--- src/rtl/pcs_tx_ordered_set_pkg.sv ---
// -----------------------------------------------------------------------------
// pcs_tx_ordered_set_pkg
//   Shared definitions for the PCS transmit ordered-set generator: xmit
//   encodings, ordered-set type codes, special code-group octets and the
//   transmit FSM state encoding (also used by the PCS receive stage).
// -----------------------------------------------------------------------------
package pcs_tx_ordered_set_pkg;

    // One-hot xmit control from the auto-negotiation block.
    typedef enum logic [2:0] {
        XMIT_IDLE   = 3'b001,
        XMIT_CONFIG = 3'b010,
        XMIT_DATA   = 3'b100
    } xmit_t;

    // Ordered-set type reported alongside each code-group.
    typedef enum logic [2:0] {
        OS_I = 3'd0,
        OS_S = 3'd1,
        OS_D = 3'd2,
        OS_T = 3'd3,
        OS_R = 3'd4,
        OS_V = 3'd5
    } os_t;

    // Special code-group octets (all sent with K flag set).
    localparam logic [7:0] K_28_5 = 8'hBC;  // comma, even half of /I/
    localparam logic [7:0] K_27_7 = 8'hFB;  // /S/ start of packet
    localparam logic [7:0] K_29_7 = 8'hFD;  // /T/ end of packet
    localparam logic [7:0] K_23_7 = 8'hF7;  // /R/ carrier extend
    localparam logic [7:0] K_30_7 = 8'hFE;  // /V/ error propagation

    // Transmit FSM states.
    typedef enum logic [2:0] {
        ST_TX_TEST_XMIT = 3'd0,
        ST_XMIT_DATA    = 3'd1,
        ST_TX_PACKET    = 3'd2,
        ST_EPD2         = 3'd3,
        ST_EPD3         = 3'd4
    } tx_state_t;

endpackage

--- src/rtl/pcs_tx_ordered_set.sv ---
// -----------------------------------------------------------------------------
// pcs_tx_ordered_set
//   PCS transmit ordered-set generator. Converts GMII TXD/TX_EN/TX_ER into one
//   code-group per GTX_CLK (ordered-set type, octet, K flag) for the 8b/10b
//   encoder, keeping /I/ pairs aligned to even positions and padding the
//   end-of-packet with one or two /R/ so idle always restarts on even.
//
// Ports
//   GTX_CLK        in   transmit clock, rising edge
//   mr_main_reset  in   asynchronous active-low reset
//   TXD[7:0]       in   GMII transmit data
//   TX_EN          in   GMII transmit enable
//   TX_ER          in   GMII transmit error
//   xmit[2:0]      in   one-hot IDLE / CONFIGURATION / DATA
//   tx_o_set[2:0]  out  ordered-set type of the current code-group
//   tx_octet[7:0]  out  code-group octet
//   tx_is_k        out  1 = special (K) code-group
//   tx_even        out  1 = current code-group is in an even position
//   transmitting   out  high from /S/ through the last /R/, to carrier sense
// -----------------------------------------------------------------------------
module pcs_tx_ordered_set
    import pcs_tx_ordered_set_pkg::*;
#(
    parameter logic [7:0] IDLE_D = 8'h50   // odd half of /I/ (D16.2 = /I2/)
) (
    input  logic       GTX_CLK,
    input  logic       mr_main_reset,
    input  logic [7:0] TXD,
    input  logic       TX_EN,
    input  logic       TX_ER,
    input  logic [2:0] xmit,
    output logic [2:0] tx_o_set,
    output logic [7:0] tx_octet,
    output logic       tx_is_k,
    output logic       tx_even,
    output logic       transmitting
);

    tx_state_t  state_q, state_d;
    os_t        os_d;
    logic [7:0] octet_d;
    logic       k_d;
    logic       trans_d;

    logic       next_even;   // parity of the code-group produced at this edge
    logic       xmit_data;
    logic       frame_start;
    tx_state_t  epd_exit;    // where the end-of-packet sequence returns to

    assign next_even   = ~tx_even;
    assign xmit_data   = (xmit == XMIT_DATA);
    assign frame_start = TX_EN & ~TX_ER;
    assign epd_exit    = xmit_data ? ST_XMIT_DATA : ST_TX_TEST_XMIT;

    always_comb begin
        // NOTE: every signal driven here gets a default first, so no branch can
        // leave one unassigned and infer a latch.
        state_d = state_q;
        os_d    = OS_I;
        octet_d = next_even ? K_28_5 : IDLE_D;   // /I/ half matching the position
        k_d     = next_even;
        trans_d = 1'b0;

        case (state_q)
            ST_TX_TEST_XMIT: begin
                // CONFIGURATION is unsupported: anything but DATA keeps idling.
                if (next_even && xmit_data) begin
                    state_d = ST_XMIT_DATA;
                end
            end

            ST_XMIT_DATA: begin
                if (xmit_data && frame_start && next_even) begin
                    // /S/ overwrites this cycle's preamble octet. A mid-pair start
                    // falls through to the default IDLE_D and /S/ lands one cycle
                    // later, costing one preamble octet.
                    os_d    = OS_S;
                    octet_d = K_27_7;
                    k_d     = 1'b1;
                    trans_d = 1'b1;
                    state_d = ST_TX_PACKET;
                end else if (next_even && !xmit_data) begin
                    state_d = ST_TX_TEST_XMIT;
                end
            end

            ST_TX_PACKET: begin
                trans_d = 1'b1;
                if (!TX_EN) begin
                    os_d    = OS_T;
                    octet_d = K_29_7;
                    k_d     = 1'b1;
                    state_d = ST_EPD2;
                end else if (TX_ER) begin
                    os_d    = OS_V;
                    octet_d = K_30_7;
                    k_d     = 1'b1;
                end else begin
                    os_d    = OS_D;
                    octet_d = TXD;
                    k_d     = 1'b0;
                end
            end

            ST_EPD2: begin
                os_d    = OS_R;
                octet_d = K_23_7;
                k_d     = 1'b1;
                trans_d = 1'b1;
                // An /R/ on an even position needs a second one to realign idle.
                state_d = next_even ? ST_EPD3 : epd_exit;
            end

            ST_EPD3: begin
                os_d    = OS_R;
                octet_d = K_23_7;
                k_d     = 1'b1;
                trans_d = 1'b1;
                state_d = epd_exit;
            end

            default: state_d = ST_TX_TEST_XMIT;
        endcase
    end

    always_ff @(posedge GTX_CLK or negedge mr_main_reset) begin
        if (!mr_main_reset) begin
            // NOTE: the output registers are reset along with the FSM because the
            // encoder consumes them directly; a stale code-group must not leak out.
            state_q      <= ST_TX_TEST_XMIT;
            tx_o_set     <= OS_I;
            tx_octet     <= 8'h00;
            tx_is_k      <= 1'b0;
            tx_even      <= 1'b0;
            transmitting <= 1'b0;
        end else begin
            // NOTE: non-blocking assignments so every register samples the
            // pre-edge values computed above, independent of statement order.
            state_q      <= state_d;
            tx_o_set     <= os_d;
            tx_octet     <= octet_d;
            tx_is_k      <= k_d;
            tx_even      <= next_even;
            transmitting <= trans_d;
        end
    end

endmodule

--- config.mk ---
export PLATFORM = asap7
export DESIGN_NAME = pcs_tx_ordered_set
export DESIGN_NICKNAME = d
export VERILOG_FILES = /design/src/rtl/pcs_tx_ordered_set_pkg.sv /design/src/rtl/pcs_tx_ordered_set.sv
export SDC_FILE = /design/constraint.sdc
export NUM_CORES = 1
export LEC_CHECK = 0
export BUFFER_PORTS_ARGS = -buffer_cell BUFx3_ASAP7_75t_R
export CAP_MARGIN = 20
export CORE_UTILIZATION = 46
export CORNER = TC
export CTS_BUF_LIST = BUFx16f_ASAP7_75t_R
export DETAILED_ROUTE_END_ITERATION = 6
export PLACE_DENSITY = 0.75
export SLEW_MARGIN = 20
export SYNTH_ARGS = -nofsm -noshare
export SYNTH_HDL_FRONTEND = slang
export SYNTH_SLANG_ARGS = --single-unit
--- constraint.sdc ---
# times in ps, capacitances in fF
create_clock -name GTX_CLK -period 190 [get_ports GTX_CLK]
set_input_delay 9.5 -clock GTX_CLK [delete_from_list [all_inputs] [get_ports GTX_CLK]]
set_output_delay 9.5 -clock GTX_CLK [all_outputs]
set_load 2 [all_outputs]
==> results of run 1 <==
[layout by cell type, fill, tap and decap left out, types with 3 or more instances in the layout]
cell type,instances
AO21x1_ASAP7_75t_R,3
OR4x1_ASAP7_75t_R,4
BUFx3_ASAP7_75t_R,45
BUFx16f_ASAP7_75t_R,3
OR3x1_ASAP7_75t_R,5
DFFASRHQNx1_ASAP7_75t_R,17
NOR2x1_ASAP7_75t_R,3
AND2x2_ASAP7_75t_R,4
AND3x1_ASAP7_75t_R,4
INVx1_ASAP7_75t_R,16
NAND2x1_ASAP7_75t_R,3
TIEHIx1_ASAP7_75t_R,17
OR2x2_ASAP7_75t_R,3
AO32x1_ASAP7_75t_R,3
OA211x2_ASAP7_75t_R,3
AO21x2_ASAP7_75t_R,3
AOI21x1_ASAP7_75t_R,3
BUFx2_ASAP7_75t_R,4
[registers in the layout, indices dropped and copies added, names as in the netlist]
signal,flops
tx_octet,8
tx_is_k,1
transmitting,1
tx_o_set,3
state_q,3
tx_even,1
[path summary, 6_finish.rpt]
check                         startpoint  slack, ps           to
hold reg to reg                  tx_even         73      tx_even
setup / recovery              state_q[0]        -21   state_q[1]
hold / removal                    TXD[4]          4  tx_octet[4]
setup reg to reg              state_q[0]        -21   state_q[1]
min in group asynchronous  mr_main_reset         13  tx_octet[5]
max in group asynchronous  mr_main_reset        159  tx_octet[0]
[timing repair]
| action | CTS | global route |
|---|---|---|
| hold buffers | 4 | 0 |
| pin swaps | 0 | 2 |
| setup endpoints to repair | 13 | 14 |
| gates resized for setup | 0 | 0 |
| hold endpoints to repair | 19 | 0 |
| setup buffers | 3 | 1 |
[layout make-up]
class / instances / area [sq um] / area share
clock inverters: 1 / 0.0437 / 0.00227
repair buffers: 49 / 4.23 / 0.220
well taps: 38 / 1.11 / 0.0576
inverters: 20 / 1.01 / 0.0523
tie cells: 17 / 0.744 / 0.0387
multi-input cells: 47 / 4.69 / 0.244
flip-flops and latches: 17 / 6.44 / 0.335
clock buffers: 3 / 0.962 / 0.0500
[layer usage]
metal / GRT usage / vias up / share of wire
M6: 0 / 0 / 0
M1: - / 405 / -
M3: 0.123 / 70 / 0.48
M2: 0.133 / 512 / 0.34
M5: 0.0319 / 0 / 0.058
M4: 0.0213 / 17 / 0.11
M7: 0 / - / 0
[power groups by stage]
stage               Clock (mW)  Sequential [mW]  Combinational [mW]
floorplan                    0           0.0810              0.0175
global placement             0           0.0810              0.0345
detailed placement           0           0.0810              0.0348
CTS                      0.153           0.0799              0.0375
global route             0.157           0.0799              0.0395
finish                   0.152           0.0799              0.0377
[through the flow]
stage                      util  worst slack [ps]  std cells  power, mW  hold WS, ps
after floorplan               -             -20.4        104     0.0985        -11.7
after global placement    0.661             -13.8        180      0.115         13.1
after detailed placement  0.661             -16.3        180      0.116         13.3
after CTS                 0.720             -19.8        191      0.270         4.09
after global routing      0.723             -25.0        192      0.277         4.00
final                     0.723             -21.2        192      0.269         4.33
[cells by family (layout without fill, tap and decap cells)]
family | Yosys count | after routing | synth area share
AOI/OAI and AO/OA | 19 | 19 | 0.171
buffers and inverters | 23 | 73 | 0.106
DFF | 17 | 17 | 0.515
other | 1 | 17 | 0.00350
and+or+nand+nor | 28 | 28 | 0.204
[worst reg2reg max path, stage delays in order (launching register included)]
cell and delay [ps]:
DFFASRHQNx1_ASAP7_75t_R 78, INVx4_ASAP7_75t_R 18, AND3x1_ASAP7_75t_R 30, AND4x2_ASAP7_75t_R 44
OR2x2_ASAP7_75t_R 24
==> load_flow_metrics.sql, run 1 <==
INSERT INTO impl_metrics (metric_group, metric, value, unit) VALUES
('power', 'total_switching_power', '60.9', 'uW'),
('timing', 'setup_slack', '-21.2', 'ps'),
('clock_tree', 'tritoncts', 'built', ''),
('synth', 'cell_variety_after_synth', '25', ''),
('timing', 'setup_viol', '13', ''),
('placed_design', 'final_estimated_routing_congestion_in_global_placement', '0.481', ''),
('synth', 'synth_top_cell_by_area', 'DFFASRHQNx1_ASAP7_75t_R', ''),
('power', 'p_int', '208', 'uW'),
('final_layout', 'final_area', '19.2', 'sq um'),
('floorplanning', 'initial_core_utilization', '0.470', ''),
('detailed_routing', 'ant_nets', '0', ''),
('timing', 'totalNegativeSetupSlack', '-166', 'ps'),
('synth', 'postSynth.asyncResetShare', '1.00', ''),
('grt', 'track_usage', '0.0626', ''),
('power', 'power_frac_clock', '0.564', ''),
('detailed_routing', 'drt_drc_violations_left', '0', ''),
('clock_tree', 'tritoncts.num_buffers', '3', ''),
('clock_tree', 'clk_latency', '36', 'ps'),
('synth', 'yosys_reg_bits', '17', ''),
('timing', 'max_freq', '4740', 'MHz'),
('detailed_routing', 'm3WireLength', '116', 'microns'),
('floorplanning', 'die_span_in_y', '7.21', 'microns'),
('power', 'p_leak', '19.1', 'nW'),
('worst_setup_path', 'crit_buf_inv', '1', ''),
('timing', 'finalHoldViolations', '0', ''),
('timing', 'rsz0062_at_grt', 'yes', ''),
('detailed_routing', 'dr_wl_m4', '27', 'microns'),
('power', 'seq_power_share', '0.296', ''),
('run_status', 'violations_in_the_final_reports', 'setup timing', ''),
('worst_setup_path', 'critPathTopFamily', 'simple AND/OR/NAND/NOR gates', ''),
('final_layout', 'finish.net_count', '170', ''),
('timing', 'fin_worst_skew', '1.73', 'ps'),
('synth', 'synthesis.area', '12.5', 'sq um'),
('grt', 'wire_length_of_the_first_global_routing_pass', '414', 'microns'),
('power', 'p_per_area', '14000', 'nW/um^2'),
('min_path', 'hold_path_depth', '2', ''),
('synth', 'largest_cells_by_area_after_synthesis', 'DFFASRHQNx1_ASAP7_75t_R 52%, INVx1_ASAP7_75t_R 5.2%, OR3x1_ASAP7_75t_R 3.5%, OR4x1_ASAP7_75t_R 3.3%, AND2x2_ASAP7_75t_R 2.8%', ''),
('grt', 'vias_in_the_first_global_route', '1003', ''),
('clock_tree', 'cts_root_buf', 'BUFx16f_ASAP7_75t_R', ''),
('synth', 'yosys.area.top_type_share', '0.515', ''),
('grt', 'global_route_total_overflow', '0', ''),
('final_layout', 'ant_diodes', '0', ''),
('floorplanning', 'num_io_pins', '29', ''),
('clock_tree', 'clk_pin_slew_worst_paths', '9', 'ps'),
('detailed_routing', 'viasPerCell', '5.23', ''),
('timing', 'timing.slew.headroom', '0.766', ''),
('worst_setup_path', 'critical_path.max_fanout', '5', ''),
('detailed_routing', 'dr.pass1.iters', '2', ''),
('timing', 'post-route-period-util', '1.11', ''),
('timing', 'period_needed', '211', 'ps'),
('placed_design', 'numPortBuffers', '28', ''),
('min_path', 'hold_path.class', 'input pin to flip-flop', ''),
('job', 'maxCapViolations', '0', ''),
('detailed_routing', 'm2_length', '83', 'microns'),
('worst_setup_path', 'timing.critical_path.arrival', '229', 'ps'),
('detailed_routing', 'wirelength', '242', 'microns'),
('detailed_routing', 'wl_per_cell', '1.26', 'microns'),
('power', 'peakVddDrop', '9.49', 'mV'),
('synth', 'post_synth_inst_count', '88', ''),
('floorplanning', 'core.rowCount', '19', ''),
('worst_setup_path', 'crit_path_max_incr_delay', '78', 'ps'),
('synth', 'synth_area_per_cell', '0.142', 'sq um'),
('detailed_routing', 'initialDrtViolationCount', '29', ''),
('run_status', 'outcome', 'complete, but fails checks', ''),
('worst_setup_path', 'required', '208', 'ps'),
('clock_tree', 'cts-htree-levels', '1', ''),
('grt', 'pin_count_of_the_biggest_net_entering_global_routing', '18', ''),
('worst_setup_path', 'critical_path.slowest_cell', 'DFFASRHQNx1_ASAP7_75t_R', ''),
('power', 'comb_power_share', '0.140', ''),
('floorplanning', 'core_area', '26.6', 'sq um'),
('synth', 'synth_flop_cell', 'DFFASRHQNx1_ASAP7_75t_R', '');
(Power assumes the default switching activity.)
==> run 2, diff against run 1 <==
--- a/config.mk
+++ b/config.mk
@@ -7,11 +7,11 @@
 export LEC_CHECK = 0
 export BUFFER_PORTS_ARGS = -buffer_cell BUFx3_ASAP7_75t_R
 export CAP_MARGIN = 20
-export CORE_UTILIZATION = 46
+export CORE_UTILIZATION = 31
 export CORNER = TC
 export CTS_BUF_LIST = BUFx16f_ASAP7_75t_R
 export DETAILED_ROUTE_END_ITERATION = 6
-export PLACE_DENSITY = 0.75
+export PLACE_DENSITY = 0.55
 export SLEW_MARGIN = 20
 export SYNTH_ARGS = -nofsm -noshare
 export SYNTH_HDL_FRONTEND = slang
==> run 2 against run 1 <==
Highest routed layer unchanged. Register-to-register slack hardly changed. The run still ends with setup timing unresolved. Clock skew down 0.41 ps. Worst hold slack got worse by 0.96 ps. Sequential cell count is the same. Core utilization decreased by 23 points.
==> load_flow_metrics.sql, run 2 (synthesis gave the netlist of run 1 again) <==
INSERT INTO impl_metrics (metric_group, metric, value, unit) VALUES
('run_status', 'outcome', 'complete, but fails checks', ''),
('run_status', 'violations_in_the_final_reports', 'setup timing', ''),
('final_layout', 'most_frequent_standard_cell_in_the_layout_excluding_fill_and_tap_cells', 'BUFx3_ASAP7_75t_R', ''),
('floorplanning', 'initial_core_utilization', '0.319', ''),
('clock_tree', 'clk_latency', '36', 'ps'),
('placed_design', 'place.detailed.instances', '186', ''),
('grt', 'track_usage', '0.0508', ''),
('clock_tree', 'cts_root_buf', 'BUFx16f_ASAP7_75t_R', ''),
('grt', 'pin_count_of_the_biggest_net_entering_global_routing', '18', ''),
('final_layout', 'post_route_cells_drive_above_1_share', '0.477', ''),
('timing', 'finalHoldViolations', '0', ''),
('power', 'p_per_area', '14000', 'nW/um^2'),
('detailed_routing', 'viasPerCell', '5.20', ''),
('clock_tree', 'cts.sinks', '17', ''),
('grt', 'wire_length_of_the_first_global_routing_pass', '437', 'microns'),
('power', 'finalPower', '270', 'uW'),
('worst_setup_path', 'critical_path.max_fanout', '5', ''),
('detailed_routing', 'wirelength', '251', 'microns'),
('worst_setup_path', 'critical_path_class', 'flip-flop to flip-flop', ''),
('detailed_routing', 'initialDrtViolationCount', '20', ''),
('clock_tree', 'tritoncts.num_buffers', '3', ''),
('worst_setup_path', 'timing.critical_path.arrival', '231', 'ps'),
('detailed_routing', 'dr.pass1.iters', '2', ''),
('final_layout', 'postLayoutCoreUtil', '0.491', ''),
('placed_design', 'dp_hpwl', '200', 'microns'),
('floorplanning', 'die_width', '8.35', 'microns'),
('timing', 'period_needed', '211', 'ps'),
('placed_design', 'final_estimated_routing_congestion_in_global_placement', '0.471', ''),
('timing', 'setup_slack', '-21.3', 'ps'),
('timing', 'report.final.slew_viol_count', '0', ''),
('detailed_routing', 'dr_total_vias', '1024', ''),
('final_layout', 'ant_diodes', '0', ''),
('worst_setup_path', 'required', '209', 'ps'),
('timing', 'setup_viol', '12', ''),
('final_layout', 'final_cell_count_no_fill', '197', ''),
('job', 'maxCapViolations', '0', ''),
('detailed_routing', 'wl_per_cell', '1.27', 'microns'),
('clock_tree', 'ctsLongestPathBuffers', '2', ''),
('final_layout', 'final_area', '19.3', 'sq um'),
('grt', 'global_route_total_overflow', '0', ''),
('placed_design', 'placed_area', '17.6', 'sq um'),
('power', 'peakVddDrop', '5.17', 'mV'),
('min_path', 'hold_path.class', 'input pin to flip-flop', ''),
('timing', 'max_freq', '4730', 'MHz'),
('timing', 'rsz0062_at_grt', 'yes', ''),
('placed_design', 'detailedPlace.worstSlack', '-17.9', 'ps'),
('placed_design', 'numPortBuffers', '28', ''),
('worst_setup_path', 'reg2reg_setup_slack', '-21', 'ps'),
('floorplanning', 'num_io_pins', '29', ''),
('detailed_routing', 'drt_drc_violations_left', '0', ''),
('final_layout', 'seq_area', '6.44', 'sq um'),
('final_layout', 'largest_register_ff_count', '8', ''),
('floorplanning', 'core.rowCount', '23', ''),
('grt', 'vias_in_the_first_global_route', '1055', ''),
('timing', 'timing.slew.headroom', '0.763', ''),
('final_layout', 'num-fill-cells', '239', ''),
('final_layout', 'multiInputGateArea', '4.75', 'sq um'),
('detailed_routing', 'ant_nets', '0', ''),
('final_layout', 'top_regs', 'tx_octet x8, state_q x3, tx_o_set x3', ''),
('final_layout', 'layout-area-overhead-vs-synth', '54.1', '%'),
('timing', 'post-route-period-util', '1.11', ''),
('final_layout', 'finish.net_count', '167', ''),
('floorplanning', 'die_span_in_y', '8.35', 'microns'),
('timing', 'fin_worst_skew', '1.33', 'ps'),
('final_layout', 'most-common-layout-cells', '42 x BUFx3_ASAP7_75t_R, 17 x DFFASRHQNx1_ASAP7_75t_R, 17 x TIEHIx1_ASAP7_75t_R', ''),
('timing', 'tightestPinTransition', '75.8', 'ps'),
('worst_setup_path', 'worst_setup_path_start_kind', 'flip-flop', ''),
('timing', 'totalNegativeSetupSlack', '-178', 'ps'),
('clock_tree', 'clk_pin_slew_worst_paths', '9', 'ps'),
('floorplanning', 'floorplan.die_area', '69.8', 'sq um'),
('power', 'p_leak', '18.7', 'nW'),
('final_layout', 'largest_register', 'tx_octet', ''),
('worst_setup_path', 'end_kind', 'flip-flop', ''),
('floorplanning', 'core_area', '39.2', 'sq um'),
('timing', 'fin_hold_ws', '3.37', 'ps'),
('clock_tree', 'cts-htree-levels', '1', ''),
('clock_tree', 'tritoncts', 'built', '');
## run 2: cell types whose count changed in the layout (fill, tap and decap cells not counted)
cell	before	now
INVx2_ASAP7_75t_R	2	3
INVx1_ASAP7_75t_R	16	15
AND2x2_ASAP7_75t_R	4	3
BUFx3_ASAP7_75t_R	45	42
AND2x4_ASAP7_75t_R	0	1
## run 2: routing by layer
layer	up-vias	track usage	wire [microns]
M2	543	0.0922	84
M4	18	0.0200	25
M5	0	0.0362	19
M3	64	0.103	122
M7	-	0	0
M1	399	-	-
M6	0	0	0
## run 2: report_power, final
part / internal (mW) / switching (mW)
Combinational: 0.0197 / 0.0177
Sequential: 0.0783 / 0.00155
Clock: 0.110 / 0.0428
Total: 0.208 / 0.0620
## run 2: path summary, 6_finish.rpt
| check | from | to | cells after the start |
|---|---|---|---|
| setup reg to reg | state_q[0] | state_q[1] | 4 |
| hold / removal | TXD[4] | tx_octet[4] | 2 |
| setup / recovery | state_q[0] | state_q[1] | 4 |
| min in group asynchronous | mr_main_reset | tx_o_set[1] | 3 |
| hold reg to reg | tx_even | tx_even | 0 |
| max in group asynchronous | mr_main_reset | tx_octet[2] | 3 |
## run 2: area by class of cell
type,count,area share
Clock buffer,3,0.0499
Clock inverter,1,0.00303
Inverter,20,0.0522
Multi-Input combinational cell,47,0.247
Sequential cell,17,0.334
Tap cell,46,0.0696
Tie cell,17,0.0386
Timing Repair Buffer,46,0.206
## run 2: what timing repair did
action | 4_1_cts | 5_1_grt
setup buffers | 2 | 1
pin swaps | 1 | 2
hold endpoints to repair | 19 | 0
hold buffers | 4 | 0
gates resized for setup | 0 | 1
endpoints found under the setup margin | 13 | 14
## run 2: worst max-delay path, cell delays in order, from the launching register on
cell and delay [ps]:
DFFASRHQNx1_ASAP7_75t_R 78, INVx4_ASAP7_75t_R 18, AND3x1_ASAP7_75t_R 31, AND4x2_ASAP7_75t_R 44
OR2x2_ASAP7_75t_R 23
==> run 3, diff against run 2 <==
--- a/config.mk
+++ b/config.mk
@@ -7,11 +7,12 @@
 export LEC_CHECK = 0
 export BUFFER_PORTS_ARGS = -buffer_cell BUFx3_ASAP7_75t_R
 export CAP_MARGIN = 20
-export CORE_UTILIZATION = 31
+export CORE_UTILIZATION = 40
 export CORNER = TC
 export CTS_BUF_LIST = BUFx16f_ASAP7_75t_R
 export DETAILED_ROUTE_END_ITERATION = 6
-export PLACE_DENSITY = 0.55
+export PLACE_DENSITY = 0.67
+export SETUP_SLACK_MARGIN = 15.0
 export SLEW_MARGIN = 20
 export SYNTH_ARGS = -nofsm -noshare
 export SYNTH_HDL_FRONTEND = slang
==> run 3 against run 2 <==
Largest power group unchanged. Critical path depth did not move. Routed wire length grew 4.4%. Worst hold slack improved by 2.6 ps. Cell count down 3.0%. Clock power hardly changed. Combinational power barely moved. The flow still finishes with violations (setup timing). Via count down 1.7%. Setup slack worse by 0.94 ps. First-iteration DRC count fell by 35%. Fmax fell by 0.44%. Cell area shrank 0.23%. Register-to-register slack hardly changed.
==> load_flow_metrics.sql, run 3 (synthesis gave the netlist of run 1 again) <==
INSERT INTO impl_metrics (metric_group, metric, value, unit) VALUES
('final_layout', 'largest_register', 'tx_octet', ''),
('grt', 'global_route_total_overflow', '0', ''),
('detailed_routing', 'm2_length', '96', 'microns'),
('detailed_routing', 'wirelength', '262', 'microns'),
('final_layout', 'postLayoutCoreUtil', '0.640', ''),
('timing', 'period_needed', '212', 'ps'),
('clock_tree', 'cts-htree-levels', '1', ''),
('worst_setup_path', 'end_kind', 'flip-flop', ''),
('floorplanning', 'num_io_pins', '29', ''),
('worst_setup_path', 'required', '208', 'ps'),
('power', 'p_per_area', '14000', 'nW/um^2'),
('clock_tree', 'clk_latency', '36', 'ps'),
('clock_tree', 'cts_root_buf', 'BUFx16f_ASAP7_75t_R', ''),
('worst_setup_path', 'critical_path.max_fanout', '5', ''),
('floorplanning', 'die_width', '7.59', 'microns'),
('worst_setup_path', 'timing.critical_path.arrival', '230', 'ps'),
('floorplanning', 'initial_core_utilization', '0.417', ''),
('final_layout', 'layout-area-overhead-vs-synth', '53.7', '%'),
('timing', 'setup_viol', '12', ''),
('timing', 'finalHoldViolations', '0', ''),
('worst_setup_path', 'critical_path_class', 'flip-flop to flip-flop', ''),
('detailed_routing', 'dr.pass1.iters', '2', ''),
('run_status', 'outcome', 'complete, but fails checks', ''),
('timing', 'report.final.slew_viol_count', '0', ''),
('final_layout', 'num-fill-cells', '176', ''),
('detailed_routing', 'initialDrtViolationCount', '13', ''),
('detailed_routing', 'viasPerCell', '5.27', ''),
('worst_setup_path', 'worst_setup_path_start_kind', 'flip-flop', ''),
('timing', 'post-route-period-util', '1.12', ''),
('timing', 'rsz0062_at_grt', 'yes', ''),
('clock_tree', 'ctsLongestPathBuffers', '2', ''),
('final_layout', 'finish.net_count', '167', ''),
('placed_design', 'numPortBuffers', '28', ''),
('clock_tree', 'clk_pin_slew_worst_paths', '9', 'ps'),
('timing', 'fin_hold_ws', '5.96', 'ps'),
('grt', 'wire_length_of_the_first_global_routing_pass', '440', 'microns'),
('detailed_routing', 'm3WireLength', '125', 'microns'),
('min_path', 'hold_path.class', 'input pin to flip-flop', ''),
('detailed_routing', 'ant_nets', '0', ''),
('clock_tree', 'cts.sinks', '17', ''),
('final_layout', 'ant_diodes', '0', ''),
('detailed_routing', 'top_layer', 'M5', ''),
('timing', 'timing.slew.headroom', '0.768', ''),
('final_layout', 'most-common-layout-cells', '40 x BUFx3_ASAP7_75t_R, 17 x DFFASRHQNx1_ASAP7_75t_R, 17 x TIEHIx1_ASAP7_75t_R', ''),
('timing', 'fin_worst_skew', '1.42', 'ps'),
('detailed_routing', 'dr_total_vias', '1007', ''),
('detailed_routing', 'dr_wl_m4', '23', 'microns'),
('placed_design', 'dp_hpwl', '197', 'microns'),
('floorplanning', 'core.rowCount', '20', ''),
('placed_design', 'final_estimated_routing_congestion_in_global_placement', '0.474', ''),
('timing', 'totalNegativeSetupSlack', '-179', 'ps'),
('detailed_routing', 'drt_drc_violations_left', '0', ''),
('power', 'peakVddDrop', '9.47', 'mV'),
('floorplanning', 'floorplan.die_area', '57.6', 'sq um'),
('job', 'maxCapViolations', '0', ''),
('final_layout', 'most_frequent_standard_cell_in_the_layout_excluding_fill_and_tap_cells', 'BUFx3_ASAP7_75t_R', ''),
('final_layout', 'post_route_cells_drive_above_1_share', '0.477', ''),
('timing', 'setup_slack', '-22.2', 'ps'),
('run_status', 'violations_in_the_final_reports', 'setup timing', ''),
('timing', 'max_freq', '4710', 'MHz'),
('detailed_routing', 'wl_per_cell', '1.37', 'microns'),
('final_layout', 'largest_register_ff_count', '8', ''),
('floorplanning', 'core_area', '30.0', 'sq um'),
('grt', 'pin_count_of_the_biggest_net_entering_global_routing', '18', ''),
('timing', 'tightestPinTransition', '74.3', 'ps'),
('grt', 'track_usage', '0.0590', ''),
('clock_tree', 'tritoncts.num_buffers', '3', ''),
('clock_tree', 'tritoncts', 'built', ''),
('grt', 'vias_in_the_first_global_route', '977', ''),
('floorplanning', 'die_span_in_y', '7.59', 'microns'),
('final_layout', 'top_regs', 'tx_octet x8, state_q x3, tx_o_set x3', ''),
('power', 'p_leak', '19.2', 'nW');
run 3: cell count changes in the layout (fill, tap and decap cells not counted):
cell,delta
INVx2_ASAP7_75t_R,-1
INVx3_ASAP7_75t_R,+1
BUFx6f_ASAP7_75t_R,+2
BUFx3_ASAP7_75t_R,-2
run 3: cell type report:
| type | count | area (sq um) | area share |
|---|---|---|---|
| Clock inverter | 1 | 0.0437 | 0.00227 |
| Multi-Input combinational cell | 47 | 4.75 | 0.247 |
| Tap cell | 40 | 1.17 | 0.0607 |
| Sequential cell | 17 | 6.44 | 0.335 |
| Tie cell | 17 | 0.744 | 0.0387 |
| Clock buffer | 3 | 0.962 | 0.0500 |
| Inverter | 20 | 1.04 | 0.0538 |
| Timing Repair Buffer | 46 | 4.08 | 0.212 |
run 3: critical path: stages (launching register included):
cell and delay [ps]:
DFFASRHQNx1_ASAP7_75t_R 78, INVx4_ASAP7_75t_R 17, AND3x1_ASAP7_75t_R 31, AND4x2_ASAP7_75t_R 43, OR2x2_ASAP7_75t_R 23
run 3: path summary, 6_finish.rpt:
check / cells after the start / startpoint / end / slack [ps]
worst max register to register: 4 / state_q[0] / state_q[1] / -22
min in group asynchronous: 3 / mr_main_reset / state_q[0] / 13
worst min register to register: 1 / tx_even / tx_even / 68
worst min-delay path: 2 / TXD[4] / tx_octet[4] / 6
worst max-delay path: 4 / state_q[0] / state_q[1] / -22
max in group asynchronous: 3 / mr_main_reset / tx_octet[6] / 158
run 3: layer usage:
layer  global-route usage  vias to the layer above
M1                      -                      399
M2                  0.126                      527
M3                  0.116                       63
M4                 0.0171                       18
M5                 0.0313                        0
M6                      0                        0
M7                      0                        -
run 3: through the flow:
| stage | power [mW] | area, sq um | worst slack, ps | instances |
|---|---|---|---|---|
| floorplan | 0.0987 | 13.3 | -20.4 | 104 |
| global placement | 0.115 | 17.4 | -15.2 | 179 |
| detailed placement | 0.116 | 17.4 | -17.8 | 179 |
| CTS | 0.269 | 19.2 | -20.2 | 191 |
| global route | 0.275 | 19.2 | -24.2 | 191 |
| finish | 0.269 | 19.2 | -22.2 | 191 |
run 3: power breakdown:
part           switching [mW]  total, mW  internal (mW)
Clock                  0.0416      0.152          0.110
Combinational          0.0179     0.0372         0.0193
Sequential            0.00154     0.0799         0.0784
Total                  0.0610      0.269          0.208
run 3: timing repair:
| item | CTS | global route |
|---|---|---|
| endpoints found under the setup margin | 16 | 16 |
| setup buffers | 4 | 0 |
| pin swaps | 2 | 5 |
| gates cloned | 0 | 0 |
| gates resized for setup | 1 | 2 |
| endpoints found under the hold margin | 19 | 0 |
| hold buffers | 4 | 0 |
